===== src/rtl/fifo_write_arbiter.sv =====
// Round-robin arbiter sharing one FIFO write port between NUM_REQ producers, capping each grant at MAX_BURST writes.
// Define FIFO_ARB_STALL_CNT_EN to build the saturating stall counter; otherwise stall_count is tied to 0.
module fifo_write_arbiter #(
    parameter int NUM_REQ   = 4,
    parameter int MAX_BURST = 4
) (
    input  logic                 clock,
    input  logic                 reset_n,
    input  logic [NUM_REQ-1:0]   req,
    input  logic [NUM_REQ*8-1:0] req_data,
    output logic [NUM_REQ-1:0]   ack,
    output logic [NUM_REQ-1:0]   grant,
    input  logic                 fifo_full,
    output logic                 fifo_write,
    output logic [7:0]           fifo_data_in,
    output logic                 busy,
    output logic [15:0]          stall_count
);

    localparam int IDXW = (NUM_REQ > 1) ? $clog2(NUM_REQ) : 1;
    localparam logic [NUM_REQ-1:0] ONE = {{(NUM_REQ-1){1'b0}}, 1'b1};

    typedef enum logic {IDLE, BURST} state_t;

    state_t             state, state_d;
    logic [NUM_REQ-1:0] grant_d;
    logic [IDXW-1:0]    rr_ptr, rr_ptr_d, g_idx, g_next, start, sel, cand;
    logic [3:0]         burst_cnt, burst_cnt_d;
    logic               req_g, burst_last, release_g, any_req;
    logic [7:0]         data_g;
    int                 srch;

    always_comb begin
        g_idx  = '0;
        req_g  = 1'b0;
        data_g = '0;
        for (int i = 0; i < NUM_REQ; i++) begin
            if (grant[i]) begin
                g_idx  = IDXW'(i);
                req_g  = req[i];
                data_g = req_data[i*8 +: 8];
            end
        end
    end

    assign g_next = (int'(g_idx) == NUM_REQ - 1) ? '0 : g_idx + 1'b1;
    // A release searches from the requester after g, so g itself is checked last.
    assign start  = (state == IDLE) ? rr_ptr : g_next;

    // Descending scan: the lowest offset from start that is requesting wins.
    always_comb begin
        sel  = start;
        cand = '0;
        srch = 0;
        for (int k = NUM_REQ - 1; k >= 0; k--) begin
            srch = int'(start) + k;
            if (srch >= NUM_REQ) srch = srch - NUM_REQ;
            cand = IDXW'(srch);
            if (req[cand]) sel = cand;
        end
    end

    assign any_req      = |req;
    assign busy         = (state == BURST);
    assign fifo_write   = busy && req_g && !fifo_full;
    assign ack          = fifo_write ? grant : '0;
    assign fifo_data_in = fifo_write ? data_g : 8'h00;
    assign burst_last   = (({1'b0, burst_cnt} + 5'd1) == 5'(MAX_BURST));
    assign release_g    = !req_g || (fifo_write && burst_last);

    always_comb begin
        state_d     = state;
        grant_d     = grant;
        rr_ptr_d    = rr_ptr;
        burst_cnt_d = burst_cnt;
        case (state)
            IDLE: begin
                if (any_req) begin
                    state_d     = BURST;
                    grant_d     = ONE << sel;
                    burst_cnt_d = '0;
                end
            end
            BURST: begin
                if (release_g) begin
                    rr_ptr_d    = g_next;
                    burst_cnt_d = '0;
                    if (any_req) begin
                        grant_d = ONE << sel;
                    end else begin
                        state_d = IDLE;
                        grant_d = '0;
                    end
                end else if (fifo_write) begin
                    burst_cnt_d = burst_cnt + 4'd1;
                end
            end
            default: begin
                state_d = IDLE;
                grant_d = '0;
            end
        endcase
    end

    always_ff @(posedge clock or negedge reset_n) begin
        if (!reset_n) begin
            state     <= IDLE;
            grant     <= '0;
            rr_ptr    <= '0;
            burst_cnt <= '0;
        end else begin
            state     <= state_d;
            grant     <= grant_d;
            rr_ptr    <= rr_ptr_d;
            burst_cnt <= burst_cnt_d;
        end
    end

`ifdef FIFO_ARB_STALL_CNT_EN
    always_ff @(posedge clock or negedge reset_n) begin
        if (!reset_n)
            stall_count <= '0;
        else if (any_req && fifo_full && stall_count != 16'hFFFF)
            stall_count <= stall_count + 16'd1;
    end
`else
    assign stall_count = '0;
`endif

endmodule


===== config.mk =====
export PLATFORM = asap7
export DESIGN_NAME = fifo_write_arbiter
export DESIGN_NICKNAME = d
export VERILOG_FILES = /design/src/rtl/fifo_write_arbiter.sv
export SDC_FILE = /design/constraint.sdc
export NUM_CORES = 1
export LEC_CHECK = 0
export BUFFER_PORTS_ARGS = -buffer_cell BUFx3_ASAP7_75t_R
export CORE_AREA = 1.5 1.5 6.7 10.6
export CORNER = TC
export DETAILED_ROUTE_END_ITERATION = 8
export DIE_AREA = 0 0 8.2 12.1
export PLACE_DENSITY = 0.74
export RECOVER_POWER = 100
export SYNTH_ARGS = -nofsm -noshare
export SYNTH_HDL_FRONTEND = slang
export SYNTH_SLANG_ARGS = --single-unit
export TNS_END_PERCENT = 1

===== constraint.sdc =====
# times in ps, capacitances in fF
create_clock -name clock -period 265 [get_ports clock]
set_input_delay 13.25 -clock clock [delete_from_list [all_inputs] [get_ports clock]]
set_output_delay 13.25 -clock clock [all_outputs]
set_load 10 [all_outputs]

===== asap7_excerpts/config.mk =====
# From asap7/config.mk (excerpt)
# The design's config.mk overrides what is set with ?=.
export DONT_USE_CELLS          = *x1p*_ASAP7* *xp*_ASAP7*
export DONT_USE_CELLS          += SDF* ICG*
export IO_PLACER_H             ?= M4
export IO_PLACER_V             ?= M5
export MIN_ROUTING_LAYER       ?= M2
export MIN_CLK_ROUTING_LAYER   ?= M4
export MAX_ROUTING_LAYER       ?= M7

===== asap7_excerpts/tech.lef =====
# From asap7/lef/asap7_tech_1x_201209.lef (excerpt)
LAYER M1
  TYPE ROUTING ;
  DIRECTION VERTICAL ;
  PITCH 0.036 ;
  WIDTH 0.018 ;
END M1
LAYER M2
  TYPE ROUTING ;
  DIRECTION HORIZONTAL ;
  WIDTH 0.018 ;
  PITCH 0.045 0.036 ;
END M2
LAYER M3
  TYPE ROUTING ;
  DIRECTION VERTICAL ;
  PITCH 0.036 ;
  WIDTH 0.018 ;
END M3
LAYER M4
  TYPE ROUTING ;
  DIRECTION HORIZONTAL ;
  PITCH 0.048 ;
  WIDTH 0.024 ;
END M4
LAYER M5
  TYPE ROUTING ;
  DIRECTION VERTICAL ;
  PITCH 0.048 ;
  WIDTH 0.024 ;
END M5
LAYER M6
  TYPE ROUTING ;
  DIRECTION HORIZONTAL ;
  PITCH 0.064 ;
  WIDTH 0.032 ;
END M6
LAYER M7
  TYPE ROUTING ;
  DIRECTION VERTICAL ;
  PITCH 0.064 ;
  WIDTH 0.032 ;
  TYPE ROUTING ;
  DIRECTION VERTICAL ;
END M7
# From asap7/lef/asap7sc7p5t_28_R_1x_220121a.lef (excerpt)
SITE asap7sc7p5t
  CLASS CORE ;
  SIZE 0.054 BY 0.270 ;
END asap7sc7p5t

===== asap7_excerpts/setRC.tcl =====
# From asap7/setRC.tcl (excerpt)
# Resistance in kohm and capacitance in fF, per um of wire. Final timing uses extracted values instead.
set_layer_rc -layer M2 -resistance 4.62311E-02 -capacitance 1.84542E-01
set_layer_rc -layer M3 -resistance 3.63251E-02 -capacitance 1.53955E-01
set_layer_rc -layer M4 -resistance 2.03083E-02 -capacitance 1.89434E-01
set_layer_rc -layer M5 -resistance 1.93005E-02 -capacitance 1.71593E-01
set_layer_rc -layer M6 -resistance 1.18619E-02 -capacitance 1.76146E-01
set_layer_rc -layer M7 -resistance 1.25311E-02 -capacitance 1.47030E-01
set_wire_rc -signal -resistance 3.23151E-02 -capacitance 1.73323E-01
set_wire_rc -clock -resistance 5.13971E-02 -capacitance 1.44549E-01

===== asap7_excerpts/cells.lib =====
/* Excerpt of the cell library that the flow read, with its values unchanged. Cells: for some kinds
   of gate, the type with the most instances after synthesis (run 1). It also covers part of the
   worst setup path after synthesis (run 1). Some of that path's arcs have their delay table, with
   only the index points near the path's slews and loads. Where several tables fit an arc's edges,
   the slowest sets its delay; tables that set no delay on this path are left out. The other tables
   are samples, cut to their first index points. All files have the units and conditions of the
   first. Other cells, attributes and tables are omitted. */
/* asap7/lib/NLDM/asap7sc7p5t_AO_RVT_TT_nldm_211120.lib.gz */
library (asap7sc7p5t_AO_RVT_TT_nldm_211120) {
  delay_model : table_lookup;
  capacitive_load_unit (1,ff);
  leakage_power_unit : "1pW";
  time_unit : "1ps";
  voltage_unit : "1V";
  nom_temperature : 25;
  nom_voltage : 0.7;
  operating_conditions (PVT_0P7V_25C) {
    process : 1;
    temperature : 25;
    voltage : 0.7;
  }
  lu_table_template (delay_template_7x7_x1) {
    variable_1 : input_net_transition;
    variable_2 : total_output_net_capacitance;
  }
  power_lut_template (power_template_7x7_x1) {
    variable_1 : input_transition_time;
    variable_2 : total_output_net_capacitance;
  }
  cell (AO21x1_ASAP7_75t_R) {
    area : 0.08748;
    leakage_power () {
      value : 121.333;
    }
    pin (Y) {
      direction : output;
      function : "(A1 * A2) + (B)";
      internal_power () {
        related_pin : "B";
        when : "(!A1 * !A2)";
        rise_power (power_template_7x7_x1) {
          index_1 ("5, 10, 20");
          index_2 ("0.72, 1.44, 2.88");
          values ( \
            "0.101072, 0.105126, 0.108445", \
            "0.096912, 0.100737, 0.104178", \
            "0.092836, 0.0960597, 0.100402" \
          );
        }
      }
    }
    pin (A1) {
      direction : input;
      capacitance : 0.556025;
    }
    pin (A2) {
      direction : input;
      capacitance : 0.57002;
    }
    pin (B) {
      direction : input;
      capacitance : 0.570737;
    }
  }
  cell (AO32x1_ASAP7_75t_R) {
    area : 0.11664;
    pin (Y) {
      direction : output;
      function : "(A1 * A2 * A3) + (B1 * B2)";
      timing () {
        related_pin : "A3";
        timing_sense : positive_unate;
        timing_type : combinational;
        when : "(A1 * A2 * B1 * !B2)";
        cell_fall (delay_template_7x7_x1) {
          index_1 ("5, 10, 20");
          index_2 ("1.44, 2.88");
          values ( \
            "33.2984, 38.9763", \
            "34.6926, 40.4249", \
            "37.3671, 43.119" \
          );
        }
      }
    }
    pin (A1) {
      direction : input;
      capacitance : 0.502399;
    }
    pin (A2) {
      direction : input;
      capacitance : 0.416872;
    }
    pin (A3) {
      direction : input;
      capacitance : 0.465327;
    }
    pin (B1) {
      direction : input;
      capacitance : 0.443051;
    }
    pin (B2) {
      direction : input;
      capacitance : 0.401133;
    }
  }
}
/* asap7/lib/NLDM/asap7sc7p5t_INVBUF_RVT_TT_nldm_220122.lib.gz */
library (asap7sc7p5t_INVBUF_RVT_TT_nldm_211120) {
  lu_table_template (delay_template_7x7_x1) {
    variable_1 : input_net_transition;
    variable_2 : total_output_net_capacitance;
  }
  cell (BUFx2_ASAP7_75t_R) {
    area : 0.0729;
    leakage_power () {
      value : 136.426;
    }
    pin (Y) {
      direction : output;
      function : "A";
    }
    pin (A) {
      direction : input;
      capacitance : 0.534279;
    }
  }
  cell (INVx1_ASAP7_75t_R) {
    area : 0.04374;
    pin (Y) {
      direction : output;
      function : "!A";
      timing () {
        related_pin : "A";
        timing_sense : negative_unate;
        timing_type : combinational;
        cell_rise (delay_template_7x7_x1) {
          index_1 ("40, 80");
          index_2 ("5.76, 11.52, 23.04, 46.08");
          values ( \
            "39.9619, 62.513, 107.798, 198.791", \
            "54.3196, 77.9532, 123.03, 213.516" \
          );
        }
      }
    }
    pin (A) {
      direction : input;
      capacitance : 0.619928;
    }
  }
}
/* asap7/lib/NLDM/asap7sc7p5t_OA_RVT_TT_nldm_211120.lib.gz */
library (asap7sc7p5t_OA_RVT_TT_nldm_211120) {
  lu_table_template (delay_template_7x7_x1) {
    variable_1 : input_net_transition;
    variable_2 : total_output_net_capacitance;
  }
  cell (OA211x2_ASAP7_75t_R) {
    area : 0.11664;
    leakage_power () {
      value : 158.446;
    }
    pin (Y) {
      direction : output;
      function : "(A1 * B * C) + (A2 * B * C)";
    }
    pin (A1) {
      direction : input;
      capacitance : 0.488092;
    }
    pin (A2) {
      direction : input;
      capacitance : 0.516908;
    }
    pin (B) {
      direction : input;
      capacitance : 0.393812;
    }
    pin (C) {
      direction : input;
      capacitance : 0.404454;
    }
  }
  cell (OAI22x1_ASAP7_75t_R) {
    area : 0.1458;
    pin (Y) {
      direction : output;
      function : "(!A1 * !A2) + (!B1 * !B2)";
      timing () {
        related_pin : "B2";
        timing_sense : negative_unate;
        timing_type : combinational;
        when : "(A1 * A2 * !B1)";
        cell_rise (delay_template_7x7_x1) {
          index_1 ("10, 20");
          index_2 ("0.72, 1.44, 2.88");
          values ( \
            "13.6319, 16.5151, 22.1972", \
            "16.9102, 19.8147, 25.4412" \
          );
        }
      }
    }
    pin (A1) {
      direction : input;
      capacitance : 1.07027;
    }
    pin (A2) {
      direction : input;
      capacitance : 1.2082;
    }
    pin (B1) {
      direction : input;
      capacitance : 0.978748;
    }
    pin (B2) {
      direction : input;
      capacitance : 1.12179;
    }
  }
}
/* asap7/lib/NLDM/asap7sc7p5t_SEQ_RVT_TT_nldm_220123.lib */
library (asap7sc7p5t_SEQ_RVT_TT_nldm_220123) {
  lu_table_template (delay_template_7x7) {
    variable_1 : input_net_transition;
    variable_2 : total_output_net_capacitance;
  }
  power_lut_template (passive_power_template_7x1) {
    variable_1 : input_transition_time;
  }
  cell (DFFASRHQNx1_ASAP7_75t_R) {
    area : 0.37908;
    leakage_power () {
      value : 288.555;
    }
    pin (QN) {
      direction : output;
      function : "IQN";
      timing () {
        related_pin : "CLK";
        timing_sense : non_unate;
        timing_type : rising_edge;
        cell_fall (delay_template_7x7) {
          index_1 ("5, 10");
          index_2 ("1.44, 2.88, 5.76");
          values ( \
            "58.133, 67.2161, 80.6453", \
            "59.8579, 68.9454, 82.3745" \
          );
        }
      }
    }
    pin (CLK) {
      direction : input;
      capacitance : 0.462899;
      internal_power () {
        when : "(!D * !RESETN * !SETN * !QN)";
        rise_power (passive_power_template_7x1) {
          index_1 ("5, 10, 20");
          values ( \
            "0.267014, 0.264108, 0.259228" \
          );
        }
      }
    }
    pin (D) {
      direction : input;
      capacitance : 0.561679;
    }
    pin (RESETN) {
      direction : input;
      capacitance : 0.73979;
    }
    pin (SETN) {
      direction : input;
      capacitance : 1.07945;
    }
    ff (IQN,IQNN) {
      clear : "!SETN";
      clocked_on : "CLK";
      next_state : "!D";
      preset : "!RESETN";
    }
  }
}
/* asap7/lib/NLDM/asap7sc7p5t_SIMPLE_RVT_TT_nldm_211120.lib.gz */
library (asap7sc7p5t_SIMPLE_RVT_TT_nldm_211120) {
  lu_table_template (delay_template_7x7_x1) {
    variable_1 : input_net_transition;
    variable_2 : total_output_net_capacitance;
  }
  cell (AND2x2_ASAP7_75t_R) {
    area : 0.08748;
    leakage_power () {
      value : 149.786;
    }
    pin (Y) {
      direction : output;
      function : "(A * B)";
    }
    pin (A) {
      direction : input;
      capacitance : 0.483326;
    }
    pin (B) {
      direction : input;
      capacitance : 0.526322;
    }
  }
  cell (OR3x1_ASAP7_75t_R) {
    area : 0.08748;
    pin (Y) {
      direction : output;
      function : "(A) + (B) + (C)";
      timing () {
        related_pin : "C";
        timing_sense : positive_unate;
        timing_type : combinational;
        cell_fall (delay_template_7x7_x1) {
          index_1 ("10, 20, 40, 80");
          index_2 ("0.72, 1.44");
          values ( \
            "29.074, 32.6708", \
            "31.1625, 34.7543", \
            "34.8504, 38.4776", \
            "40.131, 43.9123" \
          );
        }
      }
    }
    pin (A) {
      direction : input;
      capacitance : 0.591509;
    }
    pin (B) {
      direction : input;
      capacitance : 0.553062;
    }
    pin (C) {
      direction : input;
      capacitance : 0.553348;
    }
  }
}

The excerpt's cells in the synthesized netlist (run 1)
{"lib_cell": "BUFx2", "count": 20, "total_area_um2": 1.458}
{"lib_cell": "AO21x1", "count": 17, "total_area_um2": 1.487}
{"lib_cell": "AND2x2", "count": 14, "total_area_um2": 1.225}
{"lib_cell": "DFFASRHQNx1", "count": 11, "total_area_um2": 4.170}
{"lib_cell": "OA211x2", "count": 10, "total_area_um2": 1.166}
{"lib_cell": "INVx1", "count": 10, "total_area_um2": 0.437}
{"lib_cell": "OR3x1", "count": 5, "total_area_um2": 0.437}
{"lib_cell": "OAI22x1", "count": 2, "total_area_um2": 0.292}
{"lib_cell": "AO32x1", "count": 2, "total_area_um2": 0.233}
{"lib_cell": "types not in the excerpt (24)", "count": 72, "total_area_um2": 7.946}
{"lib_cell": "all cells", "count": 163, "total_area_um2": 18.852}

Cell delays on the worst setup path before layout (run 1)
OpenSTA, ideal clock, no wires.
{"block": "synth_launch", "path_kind": "register to register", "launch_clock_arrival_ps": 0.0}
{"lib_cell": "DFFASRHQNx1", "pins": "CLK to QN", "edge_in_out": "rise to fall", "input_slew_ps": 0.0, "load_cap_fF": 5.02, "arc_delay_ps": 75.4}
{"lib_cell": "INVx1", "pins": "A to Y", "edge_in_out": "fall to rise", "input_slew_ps": 51.7, "load_cap_fF": 13.38, "arc_delay_ps": 74.3}
{"lib_cell": "AO21x1", "pins": "A1 to Y", "edge_in_out": "rise to rise", "input_slew_ps": 121.5, "load_cap_fF": 2.35, "arc_delay_ps": 38.4}
{"lib_cell": "AOI211x1", "pins": "A1 to Y", "edge_in_out": "rise to fall", "input_slew_ps": 26.3, "load_cap_fF": 0.46, "arc_delay_ps": 17.5}
{"lib_cell": "AO32x1", "pins": "A3 to Y", "edge_in_out": "fall to fall", "input_slew_ps": 20.0, "load_cap_fF": 2.68, "arc_delay_ps": 42.3}
{"lib_cell": "OR3x1", "pins": "C to Y", "edge_in_out": "fall to fall", "input_slew_ps": 24.5, "load_cap_fF": 1.11, "arc_delay_ps": 33.9}
{"lib_cell": "OAI22x1", "pins": "B2 to Y", "edge_in_out": "fall to rise", "input_slew_ps": 14.7, "load_cap_fF": 0.56, "arc_delay_ps": 14.5}
{"block": "synth_path_end", "t_arrival_ps": 296.5, "required_time_ps": 236.8, "slack_ps": -59.6}

==> results by group, run 1 <==
Power and ir drop
  – Switching Share: 0.476
  – Max IR drop VDD: between 8000 and 9000 uV
  – Combinational fraction of design power: 0.802
  – Sequential fraction of design power: 0.146
  – Internal Power: between 300 and 400 uW
  – P_leak: between 20 and 30 nW
  – Clock Power Share: 0.052
  – Pwr Density: roughly 21000 nW/um^2
  – Psw: a little under 300 uW

Route
  – DRC: 0
  – Routed wire length: ~560 microns
  – Initial DRC Count: 26
  – Post-DRT Antenna Nets: 0
  – Vias per Instance: 5.68
  – Via count: ~1800
  – 1st-pass router iterations: 3
  – DR WL/cell: roughly 1.7 microns

Synthesis
  – Register area share after synthesis: 0.221
  – Primary FF master, synth: DFFASRHQNx1
  – Synth Cell Area: around 19 sq um
  – Post-Syn Instances: ~160
  – Synth Register Bits: 11
  – Synth cell types: 33
  – Async set-reset flop share out of synthesis: 1.00
  – Mean Syn Cell Area: approximately 0.12 sq um
  – Yosys warning total: 1

Global routing
  – GR Util All Layers: 0.0682
  – GR Overflow Total: 0
  – M3 track demand over resource: 0.152
  – Global-route wire length before repair: between 800 and 900 microns
  – Vias in the first global route: approximately 1800
  – Largest net degree at the start of global routing: 12
  – M2 Resource Use GR: 0.124
  – M4 GRT Util: 0.0190
  – GRT Max-Usage Layer: M3

Timing
  – Final setup viols: 22
  – Slew headroom: 0.839
  – Clock skew: around 2.8 ps
  – Hold Vio Cnt, Final: 0
  – Worst-margin pin slew: a little over 50 ps
  – Achievable frequency: between 2000 and 3000 MHz
  – Unrepaired setup endpoints after global routing: yes
  – Tmin final: 334 ps
  – Final worst-path setup slack: -69.0 ps
  – Final count of pins violating max slew: 0
  – Final period utilization: 1.26

Floorplanning
  – Row cnt: 33
  – Die height: approximately 12 microns
  – Core box area: approximately 46 sq um
  – Die W: 8.20 microns
  – # IOs: 73
  – Initial Util: 0.408
  – Die area: roughly 99 sq um

Run status
  – Failing checks: setup timing
  – Status: finished, violations left

Worst setup path
  – Worst r2r src: grant[2]
  – R2R Setup Slk: -31 ps
  – CP max FO: 7
  – Crit. End Element: output port
  – CP Data Required Time: 252 ps
  – Crit path DAT: 321 ps
  – Crit Path Class: reg -> out
  – Worst setup SP type: register
  – R2R depth: 8
  – Critical R2R Capture: grant[1]

Final layout
  – Fill cell count: 282
  – Nets: 296
  – Most frequent cells in the layout: 69 x BUFx3, 17 x AO21x1, 16 x TIELOx1
  – Finished Layout Cells: 322
  – Design Area, Final: around 28 sq um
  – Fraction of layout cells with a size suffix above 1: 0.555
  – Syn-to-layout area delta: 50.7%
  – Most common cell after layout, fill and taps aside: BUFx3
  – Antenna Cells: 0

CTS
  – Worst-path clk slew: ~21 ps
  – CTS tree: built
  – Clock sinks: 11
  – Htree depth: 1
  – Maximum clock path buffer count: 2
  – TritonCTS Buffers: 3
  – CTS Root Cell: BUFx2
  – Clk Latency, worst-skew pair: 41 ps

Place
  – DP Cell Count: around 310
  – PortBufs: 56
  – DP Area: around 27 sq um
  – DP HPWL: ~470 microns
  – Routability congestion estimate: approximately 0.52

Min path
  – Worst min path class: in -> async

Flow run
  – Max-cap violation count: 0
==> flip-flops by register name (all words and copies together) (netlist names) <==
name and cells:
rr_ptr 2, grant 4, burst_cnt 4, busy 1
==> per-stage QoR <==
step	util	power, mW	hold WS [ps]	setup TNS (ps)	setup slack, ps
floorplan	-	0.449	-7.91	-545	-46.8
global placement	0.587	0.558	12.0	-317	-21.7
detailed placement	0.587	0.560	12.1	-370	-24.4
CTS	0.617	0.611	12.8	-1002	-69.3
global route	0.615	0.631	15.4	-1149	-76.5
finish	0.615	0.609	14.7	-988	-69.0
==> Yosys cell counts, types with 5 or more instances <==
cell | count | area share
AND2x2 | 14 | 0.065
AO21x1 | 17 | 0.079
AO221x1 | 6 | 0.046
BUFx2 | 20 | 0.077
DFFASRHQNx1 | 11 | 0.22
INVx1 | 10 | 0.023
NAND2x1 | 6 | 0.028
NOR2x1 | 10 | 0.046
OA211x2 | 10 | 0.062
OAI21x1 | 7 | 0.043
OR2x2 | 9 | 0.042
OR3x1 | 5 | 0.023
==> metal layers <==
| layer | vias up | share of wire | wire (microns) |
|---|---|---|---|
| M4 | 33 | 0.093 | 52 |
| M2 | 959 | 0.32 | 178 |
| M1 | 722 | - | - |
| M3 | 114 | 0.52 | 293 |
| M5 | 0 | 0.066 | 37 |
| M7 | - | 0 | 0 |
| M6 | 0 | 0 | 0 |
==> final cells by class <==
class | count | area [sq um] | share of cell area
Multi-Input combinational cell | 111 | 11.7 | 0.412
Timing Repair Buffer | 89 | 8.37 | 0.295
Sequential cell | 11 | 4.17 | 0.147
Tap cell | 66 | 1.92 | 0.0677
Tie cell | 27 | 1.18 | 0.0416
Inverter | 13 | 0.700 | 0.0246
Clock buffer | 4 | 0.292 | 0.0103
Timing Repair inverter | 1 | 0.0729 | 0.00257
==> critical path, stage by stage, from the launching register on <==
cell and delay, ps:
DFFASRHQNx1 62, BUFx3 25, INVx4 8, OR3x1 31, AO32x2 37, OR3x2 46
INVx4 16, OA211x2 30, BUFx6f 23
==> power by group through the flow <==
stage	Combinational (mW)	Clock (mW)	Sequential, mW
after floorplan	0.356	0	0.0926
after CTS	0.489	0.0328	0.0890
after global routing	0.507	0.0338	0.0901
after global placement	0.468	0	0.0898
after detailed placement	0.470	0	0.0902
final	0.489	0.0316	0.0888
==> cells by family after synthesis <==
| kind of cell | share of synthesized area |
|---|---|
| flip-flops | 0.221 |
| other | 0.00464 |
| AND/OR/NAND/NOR | 0.260 |
| buffers and inverters | 0.154 |
| AO/OA/AOI/OAI | 0.360 |
==> worst max path at each step <==
stage,start,end,slack [ps],cells after the start
2_1_floorplan,grant[1],fifo_data_in[2],-47,7
3_3_place_gp,grant[2],fifo_data_in[2],-22,8
3_5_place_dp,grant[2],grant[1],-24,8
4_1_cts,grant[2],fifo_data_in[4],-69,8
5_1_grt,grant[2],fifo_data_in[0],-76,8
6_report,grant[2],fifo_data_in[0],-69,8
==> timing repair <==
| action | in CTS | in global routing |
|---|---|---|
| hold buffers | 3 | 0 |
| hold endpoints to repair | 11 | 0 |
| pin swaps | 5 | 2 |
| setup buffers | 1 | 0 |
| endpoints found under the setup margin | 22 | 22 |
| cloned | 1 | 0 |
| resized for setup | 26 | 0 |
Note: power is estimated with default switching activity, not from simulation.
==> run 2: changes to the inputs <==
--- a/config.mk
+++ b/config.mk
@@ -12,6 +12,7 @@
 export DIE_AREA = 0 0 8.2 12.1
 export PLACE_DENSITY = 0.74
 export RECOVER_POWER = 100
+export SETUP_SLACK_MARGIN = 5.0
 export SYNTH_ARGS = -nofsm -noshare
 export SYNTH_HDL_FRONTEND = slang
 export SYNTH_SLANG_ARGS = --single-unit
==> constraint.sdc (replaced) <==
# times in ps, capacitances in fF
create_clock -name clock -period 265 [get_ports clock]
set_input_delay 13.25 -clock clock [delete_from_list [all_inputs] [get_ports clock]]
set_output_delay 13.25 -clock clock [all_outputs]
set_load 5 [all_outputs]
==> run 2 against run 1 <==
Net effect:
- hold slack better by 0.94 ps
- die area unchanged
- critical path depth down 1
- critical endpoint unchanged
- combinational power down 8.2%
- global-route usage down 0.14 points
- the flow still finishes with violations (setup timing)
==> results by group, run 2 (synthesis results as in run 1) <==
Final layout
  – Design Area, Final: 28.6 sq um (was 28.4 sq um)
  – Final core occ: 0.618 (was 0.615)
  – Most frequent cells in the layout: 71 x BUFx3, 17 x AO21x1, 16 x TIELOx1 (was 69 x BUFx3, 17 x AO21x1, 16 x TIELOx1)
  – Antenna Cells: 0 (unchanged)
  – Top Registers: burst_cnt: 4 flops, grant: 4 flops, rr_ptr: 2 flops (unchanged)
  – Register area: 4.17 sq um (unchanged)
  – Most common cell after layout, fill and taps aside: BUFx3 (unchanged)
  – Multi-input logic area: 11.9 sq um (was 11.7 sq um)
  – Syn-to-layout area delta: 51.5% (was 50.7%)
  – Finished Layout Cells: 322 (unchanged)
  – Fraction of layout cells with a size suffix above 1: 0.559 (was 0.555)
  – Fill cell count: 286 (was 282)
  – Nets: 296 (unchanged)

Floorplanning
  – Row cnt: 33 (unchanged)
  – Die height: 12.1 microns (unchanged)
  – Die area: 99.2 sq um (unchanged)
  – Initial Util: 0.408 (unchanged)
  – Die W: 8.20 microns (unchanged)
  – Core box area: 46.2 sq um (unchanged)
  – # IOs: 73 (unchanged)

Power and ir drop
  – Sequential fraction of design power: 0.160 (was 0.146)
  – Psw: 249 uW (was 290 uW)
  – Clock Power Share: 0.055 (was 0.052)
  – P_leak: 26.3 nW (was 26.2 nW)
  – Pwr Density: 20000 nW/um^2 (was 21400 nW/um^2)
  – Switching Share: 0.436 (was 0.476)
  – Internal Power: 322 uW (was 319 uW)
  – Combinational fraction of design power: 0.785 (was 0.802)
  – Tot Pwr: 572 uW (was 609 uW)
  – Max IR drop VDD: 8350 uV (was 8820 uV)

Route
  – Initial DRC Count: 43 (was 26)
  – Via count: 1809 (was 1828)
  – Routed wire length: 556 microns (was 562 microns)
  – Post-DRT Antenna Nets: 0 (unchanged)
  – Vias per Instance: 5.62 (was 5.68)
  – 1st-pass router iterations: 4 (was 3)
  – DR WL/cell: 1.73 microns (was 1.75 microns)
  – DRC: 0 (unchanged)

CTS
  – Clk Latency, worst-skew pair: 40 ps (was 41 ps)
  – TritonCTS Buffers: 3 (unchanged)
  – CTS tree: built (unchanged)
  – Worst-path clk slew: 20 ps (was 21 ps)
  – Maximum clock path buffer count: 2 (unchanged)
  – CTS Root Cell: BUFx2 (unchanged)
  – Clock sinks: 11 (unchanged)
  – Htree depth: 1 (unchanged)

Global routing
  – GR Util All Layers: 0.0668 (was 0.0682)
  – Largest net degree at the start of global routing: 12 (unchanged)
  – Global-route wire length before repair: 864 microns (was 882 microns)
  – GR Overflow Total: 0 (unchanged)
  – Vias in the first global route: 1807 (was 1847)

Timing
  – Final count of pins violating max slew: 0 (unchanged)
  – Tmin final: 335 ps (was 334 ps)
  – Slew headroom: 0.815 (was 0.839)
  – Final worst-path setup slack: -70.1 ps (was -69.0 ps)
  – WHS: 15.6 ps (was 14.7 ps)
  – Hold Vio Cnt, Final: 0 (unchanged)
  – Setup tns final: -1086 ps (was -988 ps)
  – Clock skew: 2.47 ps (was 2.81 ps)
  – Worst-margin pin slew: 59.3 ps (was 51.7 ps)
  – Unrepaired setup endpoints after global routing: yes (unchanged)
  – Achievable frequency: 2980 MHz (was 2990 MHz)
  – Final setup viols: 22 (unchanged)
  – Final period utilization: 1.26 (about the same)

Worst setup path
  – Crit. End Element: output port (unchanged)
  – Worst setup SP type: register (unchanged)
  – Crit path DAT: 322 ps (was 321 ps)
  – Worst r2r src: grant[2] (unchanged)
  – Crit Path Class: reg -> out (unchanged)
  – CP Data Required Time: 252 ps (about the same)
  – CP max FO: 7 (unchanged)
  – Crit path from: grant[2] (unchanged)
  – R2R Setup Slk: -46 ps (was -31 ps)

Min path
  – Worst min path class: in -> async (unchanged)

Run status
  – Status: finished, violations left (unchanged)
  – Failing checks: setup timing (unchanged)

Place
  – PortBufs: 56 (unchanged)
  – DP Area: 26.8 sq um (was 27.1 sq um)
  – Pre-CTS worst setup slack: -26.8 ps (was -24.4 ps)
  – DP HPWL: 476 microns (was 471 microns)
  – DP Cell Count: 310 (was 313)
  – Routability congestion estimate: 0.527 (was 0.519)

Flow run
  – Max-cap violation count: 0 (unchanged)
==> run 2: cell types whose count changed in the layout (fill, tap and decap cells not counted) <==
cell	previous run	this run
BUFx3	69	71
INVx2	1	2
BUFx6f	12	11
BUFx2	12	10
AND3x4	0	1
NAND2x2	1	2
INVx3	2	1
BUFx4f	0	1
NAND2x1	6	5
AND3x2	1	0
==> run 2: final cells by class <==
cell class / count / share of cell area
Multi-Input combinational cell: 111 / 0.416
Timing Repair Buffer: 89 / 0.293
Sequential cell: 11 / 0.146
Tap cell: 66 / 0.0674
Tie cell: 27 / 0.0413
Inverter: 13 / 0.0240
Clock buffer: 4 / 0.0102
Timing Repair inverter: 1 / 0.00255
==> run 2: routing by layer <==
metal / vias to the layer above / global-route usage / routed length (microns)
M1: 722 / - / -
M2: 936 / 0.118 / 175
M3: 120 / 0.155 / 296
M4: 31 / 0.0206 / 51
M5: 0 / 0.0257 / 32
M6: 0 / 0 / 0
M7: - / 0 / 0
==> run 2: power by group through the flow <==
stage | clock (mW) | sequential [mW] | combinational, mW
floorplan | 0 | 0.0926 | 0.314
global placement | 0 | 0.0928 | 0.419
detailed placement | 0 | 0.0931 | 0.420
CTS | 0.0325 | 0.0915 | 0.448
global route | 0.0341 | 0.0927 | 0.468
finish | 0.0313 | 0.0914 | 0.449
==> run 2: final timing paths <==
check / end / cells past startpoint
hold / removal: rr_ptr[0] / 4
setup / recovery: fifo_data_in[0] / 7
hold reg to reg: rr_ptr[1] / 2
max in group asynchronous: burst_cnt[2] / 4
min in group clock: busy / 2
setup reg to reg: grant[1] / 9
==> run 2: critical path, stage by stage, from the launching register on <==
cell         delay (ps)
DFFASRHQNx1          81
INVx4                15
OR3x1                33
AO32x2               38
OR3x2                48
INVx4                15
OA211x2              30
BUFx6f               20
==> run 2: what timing repair did <==
action	in CTS	in global routing
gates cloned	1	0
hold buffers	3	0
setup endpoints to repair	23	23
gates resized for setup	27	1
hold endpoints to repair	11	0
setup buffers	3	1
pin swaps	9	4
